File: config.mk
export PLATFORM = ihp-sg13g2
export DESIGN_NAME = rot_seq_ctrl
export DESIGN_NICKNAME = d
export VERILOG_FILES = /design/src/rtl/rot_seq_ctrl.sv
export SDC_FILE = /design/constraint.sdc
export NUM_CORES = 1
export LEC_CHECK = 0
export BUFFER_PORTS_ARGS = -buffer_cell sg13g2_buf_4
export CAP_MARGIN = 40
export CORE_AREA = 24 24 87 90
export CTS_BUF_LIST = sg13g2_buf_8
export CTS_CLUSTER_DIAMETER = 60
export DETAILED_ROUTE_END_ITERATION = 7
export DIE_AREA = 0 0 111 114
export PLACE_DENSITY = 0.54
export SYNTH_ARGS = -nofsm -noshare
export SYNTH_HDL_FRONTEND = slang
export SYNTH_SLANG_ARGS = --single-unit
File: constraint.sdc
create_clock -name clk -period 2.4 [get_ports clk]
set_clock_uncertainty 0.1 [all_clocks]
set_input_delay 0.24 -clock clk [delete_from_list [all_inputs] [get_ports clk]]
set_output_delay 0.24 -clock clk [all_outputs]
set_load 0.05 [all_outputs]
File: src/rtl/rot_seq_ctrl.sv
// Serialised multi-step rotate controller: one single-bit rotate per clock, one operation in flight.
// Optional left rotation is compiled in when ROT_SEQ_LEFT_EN is defined.
module rot_seq_ctrl #(
  parameter int WIDTH = 4,
  parameter int AMT_W = 2
) (
  input  logic             clk,
  input  logic             rst,
  input  logic             in_valid,
  output logic             in_ready,
  input  logic [WIDTH-1:0] in_data,
  input  logic [AMT_W-1:0] in_amt,
  input  logic             in_dir,
  output logic             out_valid,
  input  logic             out_ready,
  output logic [WIDTH-1:0] out_data,
  output logic             busy
);

  typedef enum logic [1:0] {
    IDLE  = 2'd0,
    SHIFT = 2'd1,
    DONE  = 2'd2
  } state_e;

  localparam logic [AMT_W-1:0] CntOne = AMT_W'(1);

  state_e           state_q, state_d;
  logic [WIDTH-1:0] data_q, data_d;
  logic [AMT_W-1:0] cnt_q, cnt_d;
  logic             dir_q;
  logic [WIDTH-1:0] rot_r;

  assign rot_r = {data_q[0], data_q[WIDTH-1:1]};

`ifdef ROT_SEQ_LEFT_EN
  logic             dir_d;
  logic [WIDTH-1:0] rot_l;

  assign rot_l = {data_q[WIDTH-2:0], data_q[WIDTH-1]};
`else
  // Direction input has no function in the right-only build.
  logic unused_in_dir;

  assign dir_q         = 1'b0;
  assign unused_in_dir = in_dir;
`endif

  // NOTE: every variable gets a default first so no path leaves it unassigned (no latches).
  always_comb begin
    state_d = state_q;
    data_d  = data_q;
    cnt_d   = cnt_q;
`ifdef ROT_SEQ_LEFT_EN
    dir_d   = dir_q;
`endif
    unique case (state_q)
      IDLE: begin
        if (in_valid) begin
          data_d  = in_data;
          cnt_d   = in_amt;
`ifdef ROT_SEQ_LEFT_EN
          dir_d   = in_dir;
`endif
          state_d = (in_amt != '0) ? SHIFT : DONE;
        end
      end
      SHIFT: begin
`ifdef ROT_SEQ_LEFT_EN
        data_d = dir_q ? rot_l : rot_r;
`else
        data_d = rot_r;
`endif
        cnt_d = cnt_q - CntOne;
        if (cnt_q == CntOne) state_d = DONE;
      end
      DONE: begin
        if (out_ready) state_d = IDLE;
      end
      default: state_d = IDLE;
    endcase
  end

  // NOTE: sequential state uses non-blocking assignments so all registers update together.
  always_ff @(posedge clk) begin
    if (rst) begin
      state_q <= IDLE;
      data_q  <= '0;
      cnt_q   <= '0;
`ifdef ROT_SEQ_LEFT_EN
      dir_q   <= 1'b0;
`endif
    end else begin
      state_q <= state_d;
      data_q  <= data_d;
      cnt_q   <= cnt_d;
`ifdef ROT_SEQ_LEFT_EN
      dir_q   <= dir_d;
`endif
    end
  end

  // Ready is masked by reset directly so a request is never taken in the reset cycle.
  assign in_ready  = (state_q == IDLE) && !rst;
  assign out_valid = (state_q == DONE);
  assign busy      = (state_q != IDLE);
  assign out_data  = data_q;

endmodule
==> results of run 1 <==
[metrics by stage]
| step | area, sq um | hold slack [ps] | setup WS, ps |
|---|---|---|---|
| 6_report | 1243 | 198.8 | 1174 |
| 5_1_grt | 1243 | 208.9 | 1109 |
| 4_1_cts | 1243 | 193.1 | 1168 |
| 3_5_place_dp | 1172 | 217.7 | 1312 |
| 3_3_place_gp | 1172 | 217.0 | 1317 |
| 2_1_floorplan | 965.3 | 192.7 | 1196 |
[worst reg2reg max path, stage delays in order, from the launching register on]
cell,delay (ps)
dfrbpq_1,260
buf_1,190
nor2_1,90
nor3_1,110
a21o_1,130
[power breakdown]
group | switching, mW | internal, mW
combinational | 0.0446 | 0.0391
sequential | 0.00846 | 0.198
clock | 0.0363 | 0.0917
total | 0.0893 | 0.328
[layout make-up]
| type | count | area share [%] |
|---|---|---|
| multi-input combinational | 39 | 34.89 |
| sequential | 8 | 31.53 |
| timing repair buffer | 19 | 20.44 |
| clock buffer | 3 | 5.693 |
| tie | 8 | 4.672 |
| inverter | 6 | 2.774 |
[metal layers]
metal	up-vias	wire [um]	share of wire, %
Metal4	0	26	1.4
Metal2	197	764	41
Metal1	248	-	-
Metal5	-	0	0
Metal3	8	1067	57
[sequential cells by signal, indices dropped and copies added, names as in the netlist]
register and count:
out_data 4, cnt_q 2, state_q 2
[layout by cell type, fill, tap and decap left out]
| cell | n |
|---|---|
| a21o_1 | 3 |
| a21oi_1 | 1 |
| a221oi_1 | 5 |
| and3_1 | 4 |
| buf_1 | 3 |
| buf_4 | 16 |
| buf_8 | 3 |
| dfrbpq_1 | 8 |
| inv_1 | 5 |
| inv_2 | 1 |
| mux2_1 | 1 |
| nand2_1 | 4 |
| nand2_2 | 1 |
| nand2b_1 | 2 |
| nand3b_1 | 5 |
| nor2_1 | 3 |
| nor2b_1 | 3 |
| nor3_1 | 2 |
| nor4_1 | 1 |
| o21ai_1 | 1 |
| or2_2 | 2 |
| tiehi | 8 |
| xor2_1 | 1 |
[final timing paths]
| kind | from | to | slack, ps |
|---|---|---|---|
| hold / removal | in_data[2] | out_data[2] | 200 |
| hold reg to reg | out_data[2] | out_data[2] | 220 |
| setup / recovery | state_q[0] | in_ready | 1170 |
| setup reg to reg | state_q[0] | state_q[1] | 1400 |
[cells by family (layout without fill, tap and decap cells)]
kind of cell,Yosys count,after routing,share of synthesized area (%)
AOI/OAI and AO/OA,10,10,14.09
and+or+nand+nor,27,27,29.76
other,1,8,0.7937
xor gates and xnor gates,1,1,1.587
DFF,8,8,42.86
muxes,1,1,1.984
buffers and inverters,8,28,8.929
==> impl_metrics.toml, run 1 <==
[critical_path]
required_ps = 2060
worst-path-buf-inv = 2
end_kind = "output pin"
crit_type = "flip-flop to output pin"
path_max_fanout = 8
reg2reg_depth = 4
max_stage_delay_ps = 240
critPathArrivalTime_ps = 890
worstSetupPathDepth = 4
critPathLaunchType = "flip-flop"
cp_top_family = "buffers and inverters"
crit_slowest_cell = "dfrbpq_1"
crit_chain = "buf_1 > or2_2 > nor2_1 > buf_4"

[synth]
synth_common_cells = "dfrbpq_1 (8), a221oi_1 (5), inv_1 (5), nand3b_1 (5)"
synth_cells = 56
synth_flop_cell = "dfrbpq_1"
yosys_warnings = 1
synth_seq_area_share_pct = 42.86
avgSynthCellArea_sq_um = 16.33
synth_cell_types = 21
synth.most_common_cell = "dfrbpq_1"
synth_top_area_share_pct = 42.86
synthTopCellsByArea = "dfrbpq_1 (43%), a221oi_1 (7.9%), nand3b_1 (6.9%), and3_1 (5.6%), buf_8 (5.2%)"
ys_seq_elements = 8
synth_area_sq_um = 914.5
synth_top_area_cell = "dfrbpq_1"

[placed_design]
port_buffers = 16
dp_hpwl_um = 1540
gp_congestion = 0.5015
place_inst = 80

[timing]
relSlewSlack_pct = 93.84
fin_crit_ps = 1226
fmax_mhz = 815.8
setup_violations = 0
setup_tns_ps = 0
worst_slew_pin_slew_ps = 154.5
post-route-period-util_pct = 51.07
hold_viol_final = 0
drv_fanout = 0
slew_viol_final = 0
rsz0062_at_grt = "no"

[routing]
routedWlPerCell_um = 22.39
drt_iter0_markers = 52
dr_total_vias = 453
drt_first_pass_iters = 3
wl_um = 1858
viasPerCell = 5.458
detail-route-antenna-nets = 0
drc_errors = 0

[cts]
clk_latency_ps = 120
numClockSinks = 8
cts_resized = 0
path_clk_slew_ps = 20
cts_buffers = 3
cts_root_buf = "buf_8"
cts_setup_buffers = 0
cts_tree = "built"
postCtsHoldBufs = 0
cts_buffer_depth = 2
htree_levels = 1

[run]
drv_cap = 0

[die]
dieWidth_um = 111
taps = 0
io_pins = 18
die_y_um = 114
start_util_pct = 24.05
die-area_sq_um = 12650
row_count = 16
core-area_sq_um = 3803

[pwr]
peakVddDrop_mv = 2.665
power.total_mw = 0.4180
p_per_area_nw_per_um2 = 336.3
power_leakage_nw = 166.4

[global_routing]
grt_max_degree = 9
grt_busiest_layer = "Metal3"
grt_use_metal2_pct = 4.589
grt-ovfl-total = 0
use_metal4_pct = 0
grtUsagemetal3_pct = 4.604
grt_pass1_vias = 486
antenna_found_initial = 0
grt_pass1_wl_um = 3045
grt_use_total_pct = 2.309

[layout]
fin_cells = 83
n_antenna_cell = 0
area_growth_pct = 35.91
utilization_pct = 32.68
nets = 96
fillCellCount = 257
multi_input_area_sq_um = 433.6
layout-drive-gt1-share_pct = 27.71
final-seq-area_sq_um = 391.9

[worst_hold_path]
hold_path_depth = 3
hold_class = "input pin to flip-flop"

[outcome]
outcome = "finished, final reports clean"
Note: power is estimated with default switching activity, not from simulation.
==> run 2: changes to the inputs <==
--- a/config.mk
+++ b/config.mk
@@ -12,7 +12,7 @@
 export CTS_CLUSTER_DIAMETER = 60
 export DETAILED_ROUTE_END_ITERATION = 7
 export DIE_AREA = 0 0 111 114
-export PLACE_DENSITY = 0.54
+export PLACE_DENSITY = 0.56
 export SYNTH_ARGS = -nofsm -noshare
 export SYNTH_HDL_FRONTEND = slang
 export SYNTH_SLANG_ARGS = --single-unit
==> constraint.sdc (replaced) <==
create_clock -name clk -period 1.1 [get_ports clk]
set_clock_uncertainty 0.1 [all_clocks]
set_input_delay 0.11 -clock clk [delete_from_list [all_inputs] [get_ports clk]]
set_output_delay 0.11 -clock clk [all_outputs]
set_load 0.05 [all_outputs]
==> run 2 against run 1 <==
Effect of this change:
- routed wire length decreased by 3.0%
- critical path depth stayed put
- worst setup slack lost 1100 ps
- hold slack got worse by 130 ps
- sequential share of layout area is 0.36 points lower
- combinational power grew 120%
==> impl_metrics.toml, run 2 (synthesis gave the netlist of run 1 again) <==
[timing]
drv_fanout = 0
fmax_mhz = 995.2
worst_slew_pin_slew_ps = 133.0
setup_tns_ps = 0
setup_violations = 0
hold_viol_final = 0
rsz0062_at_grt = "no"
post-route-period-util_pct = 91.35
relSlewSlack_pct = 94.70
slew_viol_final = 0
fin_crit_ps = 1005

[die]
start_util_pct = 24.05
io_pins = 18
taps = 0
row_count = 16
die_y_um = 114
core-area_sq_um = 3803
dieWidth_um = 111
die-area_sq_um = 12650

[global_routing]
grt_pass1_wl_um = 2894
grt-ovfl-total = 0
grt_max_degree = 9
antenna_found_initial = 0
grt_pass1_vias = 480
grt_use_total_pct = 2.293

[routing]
dr.max_layer_used = "Metal4"
dr_wl_metal4_um = 15
routedWlPerCell_um = 21.45
viasPerCell = 5.262
wl_metal3_um = 1046
drt-metal2-wl_um = 740
drc_errors = 0
drt_iter0_markers = 55
detail-route-antenna-nets = 0
wl_um = 1802
dr_total_vias = 442
drt_first_pass_iters = 4

[cts]
path_clk_slew_ps = 20
postCtsHoldBufs = 0
cts_resized = 0
cts_buffers = 3
htree_levels = 1
numClockSinks = 8
cts_tree = "built"
clk_latency_ps = 120
cts_setup_buffers = 0
cts_buffer_depth = 2
cts_root_buf = "buf_8"

[placed_design]
gp_congestion = 0.5008
dp_hpwl_um = 1536
place_area_sq_um = 1181
port_buffers = 16

[worst_hold_path]
hold_end = "out_data[1]"
hold_start = "in_data[1]"
hold_path_depth = 3
hold_class = "input pin to flip-flop"

[outcome]
outcome = "finished, final reports clean"

[layout]
largest_reg_flops = 4
design_area_sq_um = 1257
n_antenna_cell = 0
nets = 97
layout-drive-gt1-share_pct = 28.57
final_common_cell = "buf_4"
area_growth_pct = 37.50
final_cell_mix = "buf_4 (17), dfrbpq_1 (8), tiehi (8)"

[critical_path]
regToRegStartpoint = "state_q[0]"
path_max_fanout = 8
worst-path-buf-inv = 2
required_ps = 890
end_kind = "output pin"
worstSetupStartpoint = "state_q[0]"
reg2reg_depth = 3
max_stage_delay_ps = 220
critPathLaunchType = "flip-flop"
crit_slowest_cell = "dfrbpq_1"
crit-reg2reg-capture = "cnt_q[1]"
critPathArrivalTime_ps = 790
r2r_slack_ps = 210
cp_top_family = "buffers and inverters"
crit_chain = "buf_4 > or2_2 > nor2_1 > buf_4"
crit_type = "flip-flop to output pin"
crit_top_cell = "buf_4"

[pwr]
peakVddDrop_mv = 5.793
power_leakage_nw = 165.2
p_per_area_nw_per_um2 = 726.7

[run]
drv_cap = 0
## run 2: changes by cell type in the layout (fill, tap and decap cells not counted), sizes merged
cell / delta
buf: +1
## run 2: cell type report
type,instances,area (sq um)
inverters,6,34.47
fillers,261,2546
repair buffers,20,268.5
flip-flops and latches,8,391.9
clock buffers,3,70.76
multi-input cells,39,433.6
tie cells,8,58.06
## run 2: power by group
| part | total (mW) | switching (mW) | internal [mW] |
|---|---|---|---|
| sequential | 0.449 | 0.0180 | 0.431 |
| clock | 0.280 | 0.0800 | 0.200 |
| combinational | 0.184 | 0.0958 | 0.0884 |
| total | 0.914 | 0.194 | 0.720 |
## run 2: per-stage QoR
stage | worst slack, ps | hold slack (ps) | power (mW) | util (%) | cells
4_1_cts | 57.91 | 62.71 | 0.9207 | 32.92 | 84
3_3_place_gp | 186.8 | 196.4 | 0.6366 | 31.06 | 81
6_report | 95.16 | 66.15 | 0.9138 | 33.06 | 84
3_5_place_dp | 197.0 | 195.7 | 0.6370 | 31.06 | 81
2_1_floorplan | 26.10 | 62.72 | 0.5748 | - | 63
5_1_grt | 21.01 | 73.34 | 0.9563 | 33.06 | 84
## run 2: how the worst max path moves through the flow
stage,endpoint,slack [ps],depth (start not counted)
after floorplan,in_ready,30,3
after global placement,state_q[1],190,4
after detailed placement,cnt_q[1],200,3
after CTS,in_ready,60,4
after global routing,in_ready,20,4
final,in_ready,100,4
## run 2: per-layer routing
layer,vias to the layer above,track usage [%]
Metal3,4,4.604
Metal1,252,-
Metal2,186,4.512
Metal5,-,0
Metal4,0,0
## run 2: worst reg2reg max path, delay by kind of cell (launching register included)
kind | cells | stage delay (ps)
AOI/OAI and AO/OA | 1 | 110
muxes | 1 | 160
buffers and inverters | 1 | 150
DFF | 1 | 240
==> run 3: changes to the inputs <==
--- a/config.mk
+++ b/config.mk
@@ -7,11 +7,11 @@
 export LEC_CHECK = 0
 export BUFFER_PORTS_ARGS = -buffer_cell sg13g2_buf_4
 export CAP_MARGIN = 40
-export CORE_AREA = 24 24 87 90
+export CORE_AREA = 20 20 83 86
 export CTS_BUF_LIST = sg13g2_buf_8
 export CTS_CLUSTER_DIAMETER = 60
 export DETAILED_ROUTE_END_ITERATION = 7
-export DIE_AREA = 0 0 111 114
+export DIE_AREA = 0 0 103 106
 export PLACE_DENSITY = 0.56
 export SYNTH_ARGS = -nofsm -noshare
 export SYNTH_HDL_FRONTEND = slang
==> run 3 against run 2 <==
Effect of this change:
- routed wire length fell by 4.2%
- critical endpoint unchanged
- die area fell by 14%
- final cell count did not move
- register-to-register slack got worse by 30 ps
- critical path depth did not move
- largest cell class unchanged
==> impl_metrics.toml, run 3 (synthesis gave the netlist of run 1 again) <==
[outcome]
outcome = "finished, final reports clean"

[cts]
postCtsHoldBufs = 0
cts_root_buf = "buf_8"
numClockSinks = 8
clk_latency_ps = 120
htree_levels = 1
cts_buffers = 3
path_clk_slew_ps = 20
cts_buffer_depth = 2
cts_tree = "built"

[critical_path]
crit_slowest_cell = "dfrbpq_1"
max_stage_delay_ps = 220
regToRegStartpoint = "state_q[0]"
required_ps = 890
r2r_slack_ps = 180
end_kind = "output pin"
crit-reg2reg-capture = "state_q[1]"
path_max_fanout = 8
reg2reg_depth = 4
critPathLaunchType = "flip-flop"
crit_chain = "buf_2 > or2_2 > nor2_1 > buf_4"
critPathArrivalTime_ps = 820
crit_type = "flip-flop to output pin"

[worst_hold_path]
hold_end = "out_data[0]"
hold_start = "in_data[0]"
hold_class = "input pin to flip-flop"
hold_path_depth = 3

[layout]
design_area_sq_um = 1252
final_common_cell = "buf_4"
layout-drive-gt1-share_pct = 28.57
final_cell_mix = "buf_4 (16), dfrbpq_1 (8), tiehi (8)"
nets = 97
area_growth_pct = 36.91
largest_reg_flops = 4
n_antenna_cell = 0

[routing]
viasPerCell = 5.214
wl_um = 1726
detail-route-antenna-nets = 0
dr_total_vias = 438
drt_first_pass_iters = 4
drt_iter0_markers = 14
routedWlPerCell_um = 20.55
drc_errors = 0

[timing]
relSlewSlack_pct = 94.52
worst_slack_ps = 66.84
rsz0062_at_grt = "no"
worst_slew_pin_slew_ps = 137.4
slew_viol_final = 0
setup_violations = 0
setup_tns_ps = 0
fin_crit_ps = 1033
drv_fanout = 0
fmax_mhz = 967.9
hold_slack_ps = 63.63
hold_viol_final = 0
post-route-period-util_pct = 93.92

[die]
row_count = 16
io_pins = 18
start_util_pct = 24.23
taps = 0
dieWidth_um = 103
core-area_sq_um = 3774
die-area_sq_um = 10920
die_y_um = 106

[pwr]
p_per_area_nw_per_um2 = 726.1
power_leakage_nw = 161.8
power.total_mw = 0.9090
peakVddDrop_mv = 4.145

[placed_design]
port_buffers = 16
gp_congestion = 0.5182
place_area_sq_um = 1179
dp_hpwl_um = 1388
pre_cts_slack_ps = 126.8

[global_routing]
grt_use_total_pct = 2.447
grt_pass1_wl_um = 2736
antenna_found_initial = 0
grt_max_degree = 9
grt-ovfl-total = 0
grt_pass1_vias = 483

[run]
drv_cap = 0
==> run 3: changes by cell type in the layout (fill, tap and decap cells not counted) <==
cell / change
buf_2: +1
buf_4: -1
==> run 3: cell type report <==
class                   count  area (sq um)
repair buffers             20         263.1
tie cells                   8         58.06
inverters                   6         34.47
multi-input cells          39         433.6
fillers                   265          2522
clock buffers               3         70.76
flip-flops and latches      8         391.9
==> run 3: how the worst max path moves through the flow <==
stage | start | end | slack [ps] | cells past startpoint
5_1_grt | state_q[0] | in_ready | 10 | 4
6_report | state_q[0] | in_ready | 70 | 4
4_1_cts | state_q[0] | in_ready | 10 | 4
3_5_place_dp | state_q[0] | state_q[1] | 130 | 4
3_3_place_gp | state_q[0] | state_q[1] | 140 | 4
2_1_floorplan | state_q[0] | in_ready | 30 | 3
==> run 3: metal layers <==
metal	up-vias	routed length [um]	GRT usage, %
Metal1	254	-	-
Metal2	178	758	4.874
Metal3	6	953	4.872
Metal4	0	13	0
Metal5	-	0	0
==> run 3: power by group <==
part           internal (mW)  switching (mW)
Clock                  0.200          0.0778
Sequential             0.431          0.0180
Combinational         0.0869          0.0948
==> run 3: stage by stage <==
step	std cells	util (%)
2_1_floorplan	63	-
3_3_place_gp	81	31.25
3_5_place_dp	81	31.25
4_1_cts	84	33.13
5_1_grt	84	33.17
6_report	84	33.17
==> run 3: critical path, delay by kind of cell (launching register included) <==
| family | cells | cell delay [ps] |
|---|---|---|
| DFF | 1 | 220 |
| and+or+nand+nor | 2 | 210 |
| buffers and inverters | 2 | 270 |
==> run 3: repair_timing <==
action | CTS | global route
gates resized for setup | 0 | 1
setup endpoints to repair | 0 | 1
setup buffers | 0 | 0
